[config.mk]
export PLATFORM = asap7
export DESIGN_NAME = switch_port_vc
export DESIGN_NICKNAME = d
export VERILOG_FILES = /design/src/rtl/packet_pkg.sv /design/src/rtl/sync_fifo.sv /design/src/rtl/switch_port_vc.sv
export SDC_FILE = /design/constraint.sdc
export NUM_CORES = 1
export LEC_CHECK = 0
export BUFFER_PORTS_ARGS = -buffer_cell BUFx3_ASAP7_75t_R
export CELL_PAD_IN_SITES_DETAIL_PLACEMENT = 1
export CELL_PAD_IN_SITES_GLOBAL_PLACEMENT = 1
export CORE_MARGIN = 0.5
export CORE_UTILIZATION = 34
export CORNER = WC
export CTS_BUF_LIST = BUFx8_ASAP7_75t_R BUFx16f_ASAP7_75t_R
export DETAILED_ROUTE_END_ITERATION = 7
export GPL_ROUTABILITY_DRIVEN = 0
export PLACE_DENSITY = 0.6
export REMOVE_ABC_BUFFERS = 1
export SLEW_MARGIN = 20
export SYNTH_ARGS = -nofsm -noshare
export SYNTH_HDL_FRONTEND = slang
export SYNTH_HIERARCHICAL = 1
export SYNTH_MINIMUM_KEEP_SIZE = 0
export SYNTH_SLANG_ARGS = --single-unit
[constraint.sdc]
# times in ps, capacitances in fF
create_clock -name clk -period 790 [get_ports clk]
set_input_delay 118.5 -clock clk [delete_from_list [all_inputs] [get_ports clk]]
set_output_delay 118.5 -clock clk [all_outputs]
set_load 0.5 [all_outputs]
[src/rtl/packet_pkg.sv]
// Shared packet layout and port FSM encoding for the switch port.
// Packets are packed {data, target, source}.
package packet_pkg;

    localparam int ADDR_WIDTH   = 4;
    localparam int DATA_WIDTH   = 8;
    localparam int PACKET_WIDTH = DATA_WIDTH + 2 * ADDR_WIDTH;

    typedef logic [1:0] state_t;

    localparam state_t IDLE     = 2'd0;
    localparam state_t ROUTE    = 2'd1;
    localparam state_t ARB_WAIT = 2'd2;
    localparam state_t TRANSMIT = 2'd3;

    typedef struct packed {
        logic [DATA_WIDTH-1:0] data;
        logic [ADDR_WIDTH-1:0] target;
        logic [ADDR_WIDTH-1:0] source;
    } packet_t;

endpackage

[src/rtl/sync_fifo.sv]
// Single-clock FIFO with occupancy count and show-ahead head word.
// Push is refused when full even if a pop happens in the same cycle.
module sync_fifo #(
    parameter int WIDTH = 16,
    parameter int DEPTH = 8
) (
    input  logic                     clk,
    input  logic                     rst,
    input  logic                     push,
    input  logic                     pop,
    input  logic [WIDTH-1:0]         din,
    output logic                     full,
    output logic                     empty,
    output logic [$clog2(DEPTH):0]   level,
    output logic [WIDTH-1:0]         head
);

    localparam int AW = $clog2(DEPTH);

    logic [WIDTH-1:0] mem [DEPTH];
    logic [AW-1:0]    wr_ptr;
    logic [AW-1:0]    rd_ptr;
    logic             do_push;
    logic             do_pop;

    assign full    = (level == (AW + 1)'(DEPTH));
    assign empty   = (level == '0);
    assign do_push = push && !full;
    assign do_pop  = pop && !empty;
    assign head    = mem[rd_ptr];

    // Pointers wrap naturally because DEPTH is a power of two.
    always_ff @(posedge clk or posedge rst) begin
        if (rst) begin
            wr_ptr <= '0;
            rd_ptr <= '0;
            level  <= '0;
        end else begin
            if (do_push) wr_ptr <= wr_ptr + AW'(1);
            if (do_pop)  rd_ptr <= rd_ptr + AW'(1);
            case ({do_push, do_pop})
                2'b10:   level <= level + (AW + 1)'(1);
                2'b01:   level <= level - (AW + 1)'(1);
                default: level <= level;
            endcase
        end
    end

    always_ff @(posedge clk) begin
        if (do_push) mem[wr_ptr] <= din;
    end

endmodule

[src/rtl/switch_port_vc.sv]
// Switch input port: FIFO, route check, arbitration handshake, transmit.
// Define SWITCH_PORT_TIMEOUT_EN to drop heads that wait too long for grant.
module switch_port_vc
    import packet_pkg::*;
#(
    parameter int N_PORTS     = 4,
    parameter int FIFO_DEPTH  = 8,
    parameter int PORT_ID     = 0,
    parameter int TIMEOUT_CYC = 16
) (
    input  logic                          clk,
    input  logic                          rst,
    input  logic                          valid_in,
    output logic                          ready_in,
    input  logic [ADDR_WIDTH-1:0]         source_in,
    input  logic [ADDR_WIDTH-1:0]         target_in,
    input  logic [DATA_WIDTH-1:0]         data_in,
    input  logic                          grant,
    output logic                          port_req,
    output logic [N_PORTS-1:0]            req_onehot,
    output logic [PACKET_WIDTH-1:0]       pkt_out,
    output logic                          pkt_valid_out,
    output logic [$clog2(FIFO_DEPTH):0]   fifo_level,
    output logic [15:0]                   drop_cnt
);

    if (FIFO_DEPTH < 2 || (FIFO_DEPTH & (FIFO_DEPTH - 1)) != 0) begin : g_bad_depth
        $error("FIFO_DEPTH must be a power of two >= 2");
    end
    if (PORT_ID < 0 || PORT_ID >= N_PORTS) begin : g_bad_port_id
        $error("PORT_ID must address one of the N_PORTS ports");
    end
    if (TIMEOUT_CYC < 2) begin : g_bad_timeout
        $error("TIMEOUT_CYC must be at least 2");
    end

    logic [PACKET_WIDTH-1:0] head_word;
    packet_t                 head;
    logic                    full;
    logic                    empty;
    logic                    pop;
    logic                    drop;
    logic                    head_ok;
    logic                    timeout_hit;
    state_t                  state;
    state_t                  state_nx;

    sync_fifo #(
        .WIDTH (PACKET_WIDTH),
        .DEPTH (FIFO_DEPTH)
    ) u_fifo (
        .clk   (clk),
        .rst   (rst),
        .push  (valid_in),
        .pop   (pop),
        .din   ({data_in, target_in, source_in}),
        .full  (full),
        .empty (empty),
        .level (fifo_level),
        .head  (head_word)
    );

    assign head       = head_word;
    assign ready_in   = !full;
    assign head_ok    = (int'(head.target) < N_PORTS) &&
                        (head.target != head.source);
    assign port_req   = (state == ARB_WAIT);
    assign req_onehot = port_req ? (N_PORTS'(1) << head.target) : '0;

    always_comb begin
        state_nx = state;
        pop      = 1'b0;
        drop     = 1'b0;
        unique case (state)
            IDLE: begin
                if (!empty) state_nx = ROUTE;
            end
            ROUTE: begin
                if (head_ok) begin
                    state_nx = ARB_WAIT;
                end else begin
                    pop      = 1'b1;
                    drop     = 1'b1;
                    state_nx = IDLE;
                end
            end
            ARB_WAIT: begin
                // Grant beats a timeout landing in the same cycle.
                if (grant) begin
                    pop      = 1'b1;
                    state_nx = TRANSMIT;
                end else if (timeout_hit) begin
                    pop      = 1'b1;
                    drop     = 1'b1;
                    state_nx = IDLE;
                end
            end
            TRANSMIT: begin
                state_nx = empty ? IDLE : ROUTE;
            end
            default: state_nx = IDLE;
        endcase
    end

`ifdef SWITCH_PORT_TIMEOUT_EN
    localparam int TW = $clog2(TIMEOUT_CYC);

    logic [TW-1:0] tmo_cnt;

    assign timeout_hit = (state == ARB_WAIT) &&
                         (tmo_cnt == TW'(TIMEOUT_CYC - 1));

    always_ff @(posedge clk or posedge rst) begin
        if (rst) begin
            tmo_cnt <= '0;
        end else if (state_nx == ARB_WAIT && state != ARB_WAIT) begin
            tmo_cnt <= '0;
        end else if (state == ARB_WAIT && !grant) begin
            tmo_cnt <= tmo_cnt + TW'(1);
        end
    end
`else
    assign timeout_hit = 1'b0;
`endif

    always_ff @(posedge clk or posedge rst) begin
        if (rst) begin
            state         <= IDLE;
            pkt_out       <= '0;
            pkt_valid_out <= 1'b0;
            drop_cnt      <= '0;
        end else begin
            state         <= state_nx;
            pkt_valid_out <= (state == ARB_WAIT) && grant;
            if (state == ARB_WAIT && grant) pkt_out <= head;
            if (drop && drop_cnt != 16'hFFFF) drop_cnt <= drop_cnt + 16'd1;
        end
    end

endmodule

# --- After elaboration in Yosys (flattened, before gate mapping) ---
# Memories as Yosys holds them, arrays and structs flattened.
# Index checks and enable logic that the tools add are counted.
# W data, S select, Z words.
word_totals:
  output_inout_bits: 43
  elab_cells: 49
  regBits: 45
  mem_count: 1
  ramBits: 128
  inputBits: 20
op_classes:
  n_mux: 13
  n_eq_ne: 10
  order_cmp: 1
  shift: 1
  n_addsub: 5
  reduce_logical: 11
mem_list:
  columns: ["name", "depth", "word_bits", "rd", "rd_ports_with_merged_regs", "write_ports", "line_no", "source"]
  rows:
  - ["u_fifo.mem", 8, 16, 1, 0, 1, "sync_fifo.sv:20", "logic [WIDTH-1:0] mem [DEPTH];"]
op_table:
  columns: ["cell", "count"]
  rows:
  - ["$add A16 B1 Y16 const B", 1]
  - ["$ne A16 B16 Y1 const B", 1]
  - ["$pmux W2 S4", 1]
  - ["$pmux W4 S2", 1]
  - ["$add A3 B1 Y3 const B", 2]
  - ["$eq A2 B2 Y1 const B", 3]
  - ["$mux W1", 6]
  - ["$mux W2", 3]
  - ["$logic_and A1 B1 Y1", 5]
  - ["$add A4 B1 Y4 const B", 1]
  - ["$eq A2 B1 Y1 const B", 2]
  - ["$eq A4 B4 Y1 const B", 1]
  - ["$logic_not A4 Y1", 1]
  - ["$lt A4 B3 Y1 const B", 1]
  - ["$mux W4", 1]
  - ["$ne A2 B2 Y1 const B", 2]
  - ["$ne A4 B4 Y1", 1]
  - ["$shl A1 B4 Y4 const A", 1]
  - ["$sub A4 B1 Y4 const B", 1]
  - ["$logic_not A1 Y1", 2]
  - ["$logic_not A2 Y1", 1]
  - ["$pmux W1 S2", 1]
  - ["$reduce_and A2 Y1", 1]
  - ["$reduce_bool A2 Y1", 1]

# --- Logic depth before layout (Yosys ltp) ---
# Gate-level depths: netlist of the first run.
# An unclocked memory read counts as a cell.
logic_depth:
  depth_word: 8
  ltp_mapped: 17
  ltp_nobuf: 14

# --- Cells and area by module ---
# The synthesis of the first run kept the hierarchy.
by_module_without_submodules:
  columns: ["mod", "instances", "seq_area_each_um2", "area_each_um2", "cells_per_inst"]
  rows:
  - ["sync_fifo", 1, 41.116, 98.153, 766]
  - ["switch_port_vc", 1, 13.268, 26.259, 177]

# --- Least setup slack after synthesis of the first run ---
# OpenSTA, ideal clock, no wires.
synth_path:
  path_type: "register to register"
  start: "register u_fifo.rd_ptr[1]"
  end: "register u_fifo.level[2]"
  arrival_ps: 767.4
  setup_ps: 35.8
  required_ps: 754.2
  synth_period_minus_slack_ps: 803.2
  path_buffers: 3
  stages_incl_launch_ff: 18
  setup_slack_ps: -13.2
  path_cell_list: "DFFASRHQNx1 -> BUFx2 -> BUFx3 -> NAND2x1 -> OA211x2 -> OR3x1 -> OA21x2 -> XOR2x2 -> OA31x2 -> OR2x2 -> BUFx6f -> NAND2x1 -> AND3x1 -> FAx1 -> INVx1 -> OR3x1 -> AND3x1 -> AO221x1"
synth_rtl:
  columns: ["element", "line_no", "source"]
  rows:
  - ["from (decl)", "sync_fifo.sv:22", "logic [AW-1:0] rd_ptr;"]
  - ["from (signal assigned)", "sync_fifo.sv:40", "if (do_pop) rd_ptr <= rd_ptr + AW'(1);"]
  - ["to (signal assigned)", "sync_fifo.sv:42", "2'b10: level <= level + (AW + 1)'(1);"]
  - ["to (signal assigned)", "sync_fifo.sv:43", "2'b01: level <= level - (AW + 1)'(1);"]
  - ["to (signal assigned)", "sync_fifo.sv:44", "default: level <= level;"]
  - ["to (decl)", "sync_fifo.sv:14", "output logic [$clog2(DEPTH):0] level,"]

==> results of run 1 <==
==> worst reg2reg max path, stage delays in order (launching register included) <==
cell         delay, ps
DFFASRHQNx1         98
BUFx6f              60
NAND2x1             47
OA211x2             58
OR3x1               45
OA21x2              38
XOR2x2              59
OA31x2              43
OR2x2               32
NAND2x1             17
AND3x1              31
FAx1                47
INVx1               31
OR3x1               55
NAND2x1             22
AO221x1             38
==> power breakdown <==
| part | switching [W] | leakage (nW) | internal (W) | total [W] |
|---|---|---|---|---|
| registers | 0.0000628 | 495 | 0.000371 | 0.000434 |
| clock network | 0.0000860 | 151 | 0.000140 | 0.000226 |
| logic | 0.000277 | 851 | 0.000292 | 0.000569 |
| total | 0.000426 | 1500 | 0.000803 | 0.00123 |
==> cell families (layout without fill, tap and decap cells) <==
kind of cell,Yosys count,count (layout),share of synthesized area
adders and majority gates,1,1,0.00164
DFF,173,173,0.437
AOI/OAI and AO/OA,324,324,0.261
xor gates and xnor gates,20,20,0.0271
and+or+nand+nor,238,238,0.178
other,2,45,0.000703
buffers and inverters,185,236,0.0941
==> sequential cells by signal, summed over array words and instances (netlist names) <==
signal         cells
u_fifo/mem       128
drop_cnt          16
pkt_out           16
u_fifo/level       4
u_fifo/rd_ptr      3
u_fifo/wr_ptr      3
state              2
pkt_valid_out      1
==> how the worst min path moves through the flow <==
stage                     cells past startpoint  slack (ps)    startpoint            to
final                                         2          24           rst   drop_cnt[2]
after CTS                                     2          23           rst      state[0]
after global placement                        1          87  drop_cnt[15]  drop_cnt[15]
after floorplan                               1          82  drop_cnt[15]  drop_cnt[15]
after detailed placement                      1          86  drop_cnt[15]  drop_cnt[15]
after global routing                          2          22           rst      state[0]
==> cell usage in the layout, fill, tap and decap left out, drive strengths merged <==
cell type / n
AO21: 165
INV: 130
DFFHQN: 128
BUF: 106
NAND2: 76
AND3: 53
OA21: 51
OA211: 51
AOI21: 49
DFFASRHQN: 45
TIEHI: 45
NOR2: 37
OR3: 30
XNOR2: 16
AND2: 12
OR4: 10
OR2: 9
AND4: 6
OAI21: 5
XOR2: 4
OR5: 3
OA31: 1
NOR3: 1
NAND3: 1
AO221: 1
AO211: 1
FA: 1
==> final cells by class <==
class	instances	area, um^2
Sequential cell	173	54.4
Tap cell	140	4.08
Fill cell	2105	222
Timing Repair Buffer	85	7.46
Clock buffer	21	6.44
Tie cell	45	1.97
Clock inverter	10	0.685
Inverter	120	5.29
Multi-Input combinational cell	583	58.2
==> through the flow <==
step	hold WS (ps)	area [um^2]	utilization	worst slack [ps]	total power, W
after floorplan	82.0	120	-	-647	0.000925
after global placement	86.9	131	0.365	60.9	0.00101
after detailed placement	86.4	131	0.365	46.6	0.00101
after CTS	22.9	139	0.385	40.8	0.00124
after global routing	22.2	139	0.385	9.82	0.00128
final	24.4	139	0.385	35.8	0.00123
==> routing by layer <==
layer  part of all wire  global-route usage  up-vias  wire length (um)
M1                    -                   -     3253                 -
M2                 0.45               0.217     4911              1310
M3                 0.49               0.175      269              1410
M4                0.048              0.0204       37               139
M5                0.012              0.0148        0                35
M6                    0                   0        0                 0
M7                    0                   0        -                 0
==> impl_metrics.csv, run 1 <==
group,metric,value,unit
outcome,outcome,"complete, no violations",
sta,finClkSkew,10.5,ps
critical_path,cp.arrival,833,ps
power_and_ir_drop,power_density,8880,nW/um^2
critical_path,cp-startpoint,"u_fifo/rd_ptr[1]",
floorplanning,rows,70,
route,vias,8470,
route,drt_first_pass_iters,3,
synth,netlist_area,124,um^2
finish,drive_above_1_share,0.261,
critical_path,cp_common_cell,"NAND2x1",
power_and_ir_drop,ir_drop,2.52,mV
sta,hold_viol,0,
critical_path,r2r_end,"u_fifo/level[2]",
sta,fmax,1.33,GHz
sta,max_slew_margin,0.234,
global_route,grt_pass1_wl,4.38,mm
synth,synth_commonest_cells,"AO21x1, DFFHQNx1, INVx1",
finish,layout.nets,1046,
synth,synth-seq-area-share,0.437,
finish,instances_no_fill,1177,
route,wirelength,2.89,mm
synth,netlist_instances,943,
sta,min_period,754,ps
synth,synthTopCellsByArea,"DFFHQNx1, DFFASRHQNx1, AO21x1",
min_path,hold_class,"in2async",
clock_network,clock_path_buffers,2,
critical_path,critPathMaxFanout,43,
critical_path,cp-endpoint,"u_fifo/level[2]",
critical_path,worstSetupPathType,"reg2reg",
place,dpl.hpwl,1.83,mm
synth,synth_seq_cells,173,
critical_path,reg2regPathDepth,15,
floorplanning,core_region_area,360,um^2
synth,async_reset_ff_frac,0.260,
critical_path,reg2reg_from,"u_fifo/rd_ptr[1]",
global_route,grt_max_degree,44,
synth,synth_most_common_cell,"AO21x1",
synth,synth_top_area_share,0.300,
clock_network,clk_pin_slew,20,ps
route,drc_errors,0,
floorplanning,die_w,20.1,um
route,drt_iter0_markers,129,
place,dp_cells,1146,
synth,yosysTopAreaCell,"DFFHQNx1",
floorplanning,die_h,20.1,um
critical_path,critical-path-max-stage-delay,98,ps
critical_path,critPathRequiredTime,869,ps
critical_path,reg2reg_slack,36,ps
critical_path,crit_path_start_kind,"register",
critical_path,cp-end-kind,"register",
critical_path,cp_top_family,"simple AND/OR/NAND/NOR gates",
critical_path,path_cells,"BUFx6f, NAND2x1, OA211x2, OR3x1, OA21x2, XOR2x2, OA31x2, OR2x2, NAND2x1, AND3x1, FAx1, INVx1, OR3x1, NAND2x1, AO221x1",
route,viasPerCell,7.20,
global_route,track_usage,0.0878,
clock_network,clock_latency,116,ps
synth,ys.warnings.count,33,
sta,worstMarginPinSlew,245,ps
clock_network,cts_sinks,173,
route,wl_per_cell,2.46,um
sta,final_max_slew_viol_count,0,
finish,area_delta_synth_final,11.4,%
power_and_ir_drop,leakage,1500,nW
sta,rsz0062_at_grt,"false",
clock_network,postCtsSetupBuffers,0,
clock_network,hold_buffers,0,
global_route,grt.overflow.total,0,
synth,synthFlopType,"DFFHQNx1",
critical_path,cp.depth,15,
floorplanning,start_util,0.345,
critical_path,path_buf_inv,2,
synth,synth.distinct_cells,40,
critical_path,crit_slowest_cell,"DFFASRHQNx1",
run,maxCapViolations,0,
floorplanning,die_area,405,um^2
sta,finalSetupViolCount,0,
floorplanning,pin_count,63,
clock_network,cts_tree,"done",
sta,finalSetupTns,0,ps
clock_network,cts_max_level,4,
route,ant_nets,0,
clock_network,cts_root_buffer,"BUFx8",
sta,fin_crit_sh,0.955,
place,portBuffers,62,
clock_network,cts-resized-gates,0,
clock_network,cts_made_buffers,17,
synth,avgSynthCellArea,0.132,um^2
global_route,grt_pass1_vias,7770,
finish,diodes,0,
No activity file was read; power rests on OpenSTA's default activity.
==> run 2, diff against run 1 <==
Settings changed: RECOVER_POWER set to 25.
==> run 2 against run 1 <==
  * Via count hardly changed
  * Register-to-register slack barely moved
  * Sequential cell count did not move
  * Non-clock buffer count did not move
  * Global-route usage stayed put
  * Clock power about the same
  * Critical path depth did not move
  * Sequential share of layout area up 0.091 points
  * Core utilization decreased by 0.089 points
  * Sequential power about the same
  * Hold slack better by 20 ps
  * Routed wire length hardly changed
  * Largest cell class unchanged
==> impl_metrics.csv, run 2 (synthesized netlist as in run 1, its figures left out) <==
group,metric,value,unit
finish,mostFrequentLayoutCells,"AO21x1, DFFHQNx1, INVx1",
route,ant_nets,0,
critical_path,cp_common_cell,"NAND2x1",
critical_path,reg2reg_slack,36,ps
critical_path,critPathRequiredTime,869,ps
route,vias,8464,
power_and_ir_drop,leakage,1490,nW
clock_network,postCtsSetupBuffers,0,
finish,nFillCells,2106,
clock_network,cts-resized-gates,0,
global_route,track_usage,0.0878,
critical_path,path_cells,"BUFx6f, NAND2x1, OA211x2, OR3x1, OA21x2, XOR2x2, OA31x2, OR2x2, NAND2x1, AND3x1, FAx1, INVx1, OR3x1, NAND2x1, AO221x1",
route,drt_iter0_markers,126,
route,drt_first_pass_iters,3,
clock_network,clock_path_buffers,2,
critical_path,cp.arrival,833,ps
sta,finalSetupViolCount,0,
floorplanning,die_w,20.1,um
clock_network,cts_made_buffers,17,
critical_path,worstSetupPathType,"reg2reg",
clock_network,cts_sinks,173,
sta,worstMarginPinSlew,245,ps
sta,hold_slack,44.7,ps
finish,drive_above_1_share,0.258,
critical_path,crit_slowest_cell,"DFFASRHQNx1",
critical_path,critical-path-max-stage-delay,98,ps
global_route,grt_max_degree,44,
clock_network,hold_buffers,0,
sta,fin_crit_sh,0.955,
place,dpl.hpwl,1.83,mm
global_route,grt.overflow.total,0,
sta,hold_viol,0,
critical_path,r2r_end,"u_fifo/level[2]",
finish,largest_reg_flops,128,
clock_network,cts_tree,"done",
finish,layout.nets,1046,
floorplanning,pin_count,63,
sta,fmax,1.33,GHz
critical_path,critPathMaxFanout,43,
clock_network,cts_max_level,4,
critical_path,crit_path_start_kind,"register",
power_and_ir_drop,ir_drop,2.52,mV
route,wirelength,2.89,mm
sta,min_period,754,ps
outcome,outcome,"complete, no violations",
floorplanning,start_util,0.345,
floorplanning,core_region_area,360,um^2
clock_network,clock_latency,116,ps
power_and_ir_drop,power_density,8870,nW/um^2
sta,final_max_slew_viol_count,0,
min_path,hold_class,"in2async",
run,maxCapViolations,0,
floorplanning,die_area,405,um^2
finish,regMostFlops,"u_fifo/mem",
floorplanning,rows,70,
finish,reg.largest.list,"u_fifo/mem (128), drop_cnt (16), pkt_out (16)",
route,drc_errors,0,
finish,layout_commonest_cell,"AO21x1",
route,viasPerCell,7.19,
critical_path,reg2regPathDepth,15,
sta,finClkSkew,10.5,ps
power_and_ir_drop,power,0.00123,W
place,portBuffers,62,
critical_path,cp-end-kind,"register",
clock_network,clk_pin_slew,20,ps
route,wl_per_cell,2.46,um
critical_path,reg2reg_from,"u_fifo/rd_ptr[1]",
finish,diodes,0,
global_route,grt_pass1_wl,4.38,mm
floorplanning,die_h,20.1,um
sta,max_slew_margin,0.234,
global_route,grt_pass1_vias,7770,
finish,area_delta_synth_final,11.1,%
sta,rsz0062_at_grt,"false",
clock_network,cts_root_buffer,"BUFx8",
-- run 2: cell types whose count changed in the layout (fill, tap and decap cells not counted) --
cell / delta
BUFx2: +19
BUFx3: -19
INVx2: -2
AND3x1: +1
AND3x2: -1
INVx1: +2
-- run 2: how the worst max path moves through the flow --
stage,from,to,cells past startpoint
floorplan,u_fifo/rd_ptr[1],u_fifo/level[2],14
global placement,u_fifo/rd_ptr[1],u_fifo/level[2],15
detailed placement,u_fifo/rd_ptr[1],u_fifo/level[2],15
CTS,u_fifo/rd_ptr[1],u_fifo/level[2],15
global route,u_fifo/rd_ptr[1],u_fifo/level[2],15
finish,u_fifo/rd_ptr[1],u_fifo/level[2],15
-- run 2: where the power goes --
part	switching (W)	internal (W)
sequential	0.0000628	0.000371
combinational	0.000276	0.000288
clock	0.0000860	0.000140
-- run 2: critical path, delay by kind of cell (launching register included) --
| family | cells | cell delay, ps |
|---|---|---|
| simple gates | 7 | 224 |
| compound gates | 4 | 177 |
| flops | 1 | 98 |
| buf+inv | 2 | 91 |
| xor+xnor | 1 | 58 |
| fa+ha+maj | 1 | 47 |
-- run 2: layout make-up --
class | count | area [um^2] | share of cell area
timing repair buffer | 85 | 7.19 | 0.0520
clock inverter | 10 | 0.685 | 0.00496
sequential | 173 | 54.4 | 0.393
tap | 140 | 4.08 | 0.0295
multi-input combinational | 583 | 58.2 | 0.421
clock buffer | 21 | 6.44 | 0.0466
inverter | 120 | 5.26 | 0.0381
tie | 45 | 1.97 | 0.0142
-- run 2: metal layers --
layer  global-route usage  up-vias  routed length, um
M6                      0        0                  0
M7                      0        -                  0
M2                  0.217     4911               1310
M5                 0.0148        0                 35
M4                 0.0204       37                137
M1                      -     3253                  -
M3                  0.175      263               1410
-- run 2: per-stage QoR --
stage	utilization	instances	area (um^2)	TNS [ps]	setup slack, ps
2_1_floorplan	-	921	120	-16905	-647
3_3_place_gp	0.365	1146	131	0	60.9
3_5_place_dp	0.365	1146	131	0	46.6
4_1_cts	0.385	1177	139	0	40.8
5_1_grt	0.384	1177	138	0	9.52
6_report	0.384	1177	138	0	35.6
==> run 3, diff against run 2 <==
Settings changed: PLACE_DENSITY 0.6 to 0.58.
Clock period 790 ps to 920 ps, I/O delays scaled along.
==> run 3 against run 2 <==
  * Worst setup slack improved by 67 ps
  * Sequential power fell by 14%
  * Routed wire length is 1.0% higher
  * Register-to-register slack gained 67 ps
  * Combinational power is 14% lower
  * Largest power group unchanged
  * Final area down 0.45%
  * Sequential cell count unchanged
  * Non-clock buffer count fell by 1
==> impl_metrics.csv, run 3 (synthesized netlist as in run 1, its figures left out) <==
group,metric,value,unit
floorplanning,die_h,20.1,um
critical_path,critPathMaxFanout,33,
clock_network,cts_tree,"done",
route,ant_nets,0,
finish,reg.largest.list,"u_fifo/mem (128), drop_cnt (16), pkt_out (16)",
power_and_ir_drop,leakage,1470,nW
sta,max_slew_margin,0.267,
clock_network,cts_made_buffers,17,
route,viasPerCell,7.16,
route,wl_per_cell,2.48,um
global_route,grt_pass1_vias,7755,
route,drt_iter0_markers,261,
global_route,grt.overflow.total,0,
route,drt_first_pass_iters,3,
clock_network,clock_path_buffers,2,
route,vias,8425,
clock_network,cts_max_level,4,
critical_path,reg2reg_slack,103,ps
sta,hold_slack,41.6,ps
min_path,hold_class,"in2async",
critical_path,cp.arrival,895,ps
global_route,grt_max_degree,64,
critical_path,cp-end-kind,"register",
sta,fmax,1.22,GHz
floorplanning,die_w,20.1,um
clock_network,clk_pin_slew,19,ps
place,dpl.hpwl,1.85,mm
global_route,grt_pass1_wl,4.45,mm
route,wirelength,2.92,mm
critical_path,crit_path_start_kind,"register",
critical_path,reg2reg_from,"u_fifo/rd_ptr[0]",
place,pre_cts_slack,79.9,ps
clock_network,postCtsSetupBuffers,0,
critical_path,worstSetupPathType,"reg2reg",
critical_path,critPathRequiredTime,998,ps
clock_network,hold_buffers,0,
floorplanning,core_region_area,360,um^2
route,top_layer_used,"M5",
sta,min_period,817,ps
sta,post-route-worst-setup-slack,103,ps
outcome,outcome,"complete, no violations",
finish,area_delta_synth_final,10.6,%
power_and_ir_drop,ir_drop,1.95,mV
sta,finalSetupTns,0,ps
sta,rsz0062_at_grt,"false",
finish,diodes,0,
sta,final_max_slew_viol_count,0,
sta,fin_crit_sh,0.888,
finish,regMostFlops,"u_fifo/mem",
sta,finClkSkew,8.73,ps
place,portBuffers,62,
route,wl_m2,1.33,mm
critical_path,reg2regPathDepth,14,
finish,layout.nets,1045,
floorplanning,start_util,0.345,
sta,finalSetupViolCount,0,
critical_path,r2r_end,"u_fifo/level[2]",
finish,largest_reg_flops,128,
clock_network,clock_latency,114,ps
finish,drive_above_1_share,0.256,
clock_network,cts-resized-gates,0,
sta,hold_viol,0,
global_route,track_usage,0.0884,
run,maxCapViolations,0,
floorplanning,rows,70,
route,dr_wl_m4,129,um
clock_network,cts_root_buffer,"BUFx8",
finish,mostFrequentLayoutCells,"AO21x1, DFFHQNx1, INVx1",
route,drc_errors,0,
route,dr_wl_m3,1.42,mm
sta,worstMarginPinSlew,235,ps
power_and_ir_drop,power_density,7570,nW/um^2
floorplanning,pin_count,63,
floorplanning,die_area,405,um^2
clock_network,cts_sinks,173,
finish,layout_commonest_cell,"AO21x1",
## run 3: changes by cell type in the layout (fill, tap and decap cells not counted), sizes merged
cell,previous run,this run
BUF,106,104
INV,130,131
## run 3: cell type report
class | count | area (um^2)
Clock buffer | 20 | 5.98
Tie cell | 45 | 1.97
Inverter | 120 | 5.26
Fill cell | 2093 | 223
Clock inverter | 11 | 0.656
Multi-Input combinational cell | 583 | 58.2
Sequential cell | 173 | 54.4
Tap cell | 140 | 4.08
Timing Repair Buffer | 84 | 7.06
## run 3: report_power, final
part | internal, W | switching [W] | total [W] | leakage (nW)
Clock | 0.000111 | 0.0000709 | 0.000182 | 138
Combinational | 0.000248 | 0.000238 | 0.000487 | 836
Sequential | 0.000319 | 0.0000537 | 0.000373 | 495
## run 3: layer usage
layer,GRT usage,vias up
M2,0.219,4855
M3,0.177,276
M6,0,0
M5,0.0179,0
M7,0,-
M4,0.0177,41
M1,-,3253
## run 3: how the worst max path moves through the flow
stage | end | slack (ps) | from | depth (start not counted)
finish | u_fifo/level[2] | 103 | u_fifo/rd_ptr[0] | 14
global route | u_fifo/level[2] | 71 | u_fifo/rd_ptr[0] | 14
CTS | u_fifo/level[2] | 73 | u_fifo/rd_ptr[0] | 15
detailed placement | u_fifo/level[2] | 80 | u_fifo/rd_ptr[0] | 15
global placement | u_fifo/level[2] | 92 | u_fifo/rd_ptr[0] | 15
floorplan | u_fifo/level[2] | -517 | u_fifo/rd_ptr[1] | 14
## run 3: per-stage QoR
stage	util	total power (W)	std cells	instance area, um^2
2_1_floorplan	-	0.000794	921	120
3_3_place_gp	0.363	0.000867	1141	131
3_5_place_dp	0.363	0.000870	1141	131
4_1_cts	0.382	0.00105	1172	137
5_1_grt	0.382	0.00109	1176	138
6_report	0.382	0.00104	1176	138
## run 3: worst max-delay path, cell delays in order, from the launching register on
cell and delay [ps]:
DFFASRHQNx1 91, BUFx2 94, OA211x2 99, OR3x1 46, OA21x2 39, XOR2x2 47, OA31x2 40, OR2x2 40
NAND2x1 47, AND3x1 60, FAx1 40, INVx1 29, OR3x1 36, AND3x1 38, AO221x1 29
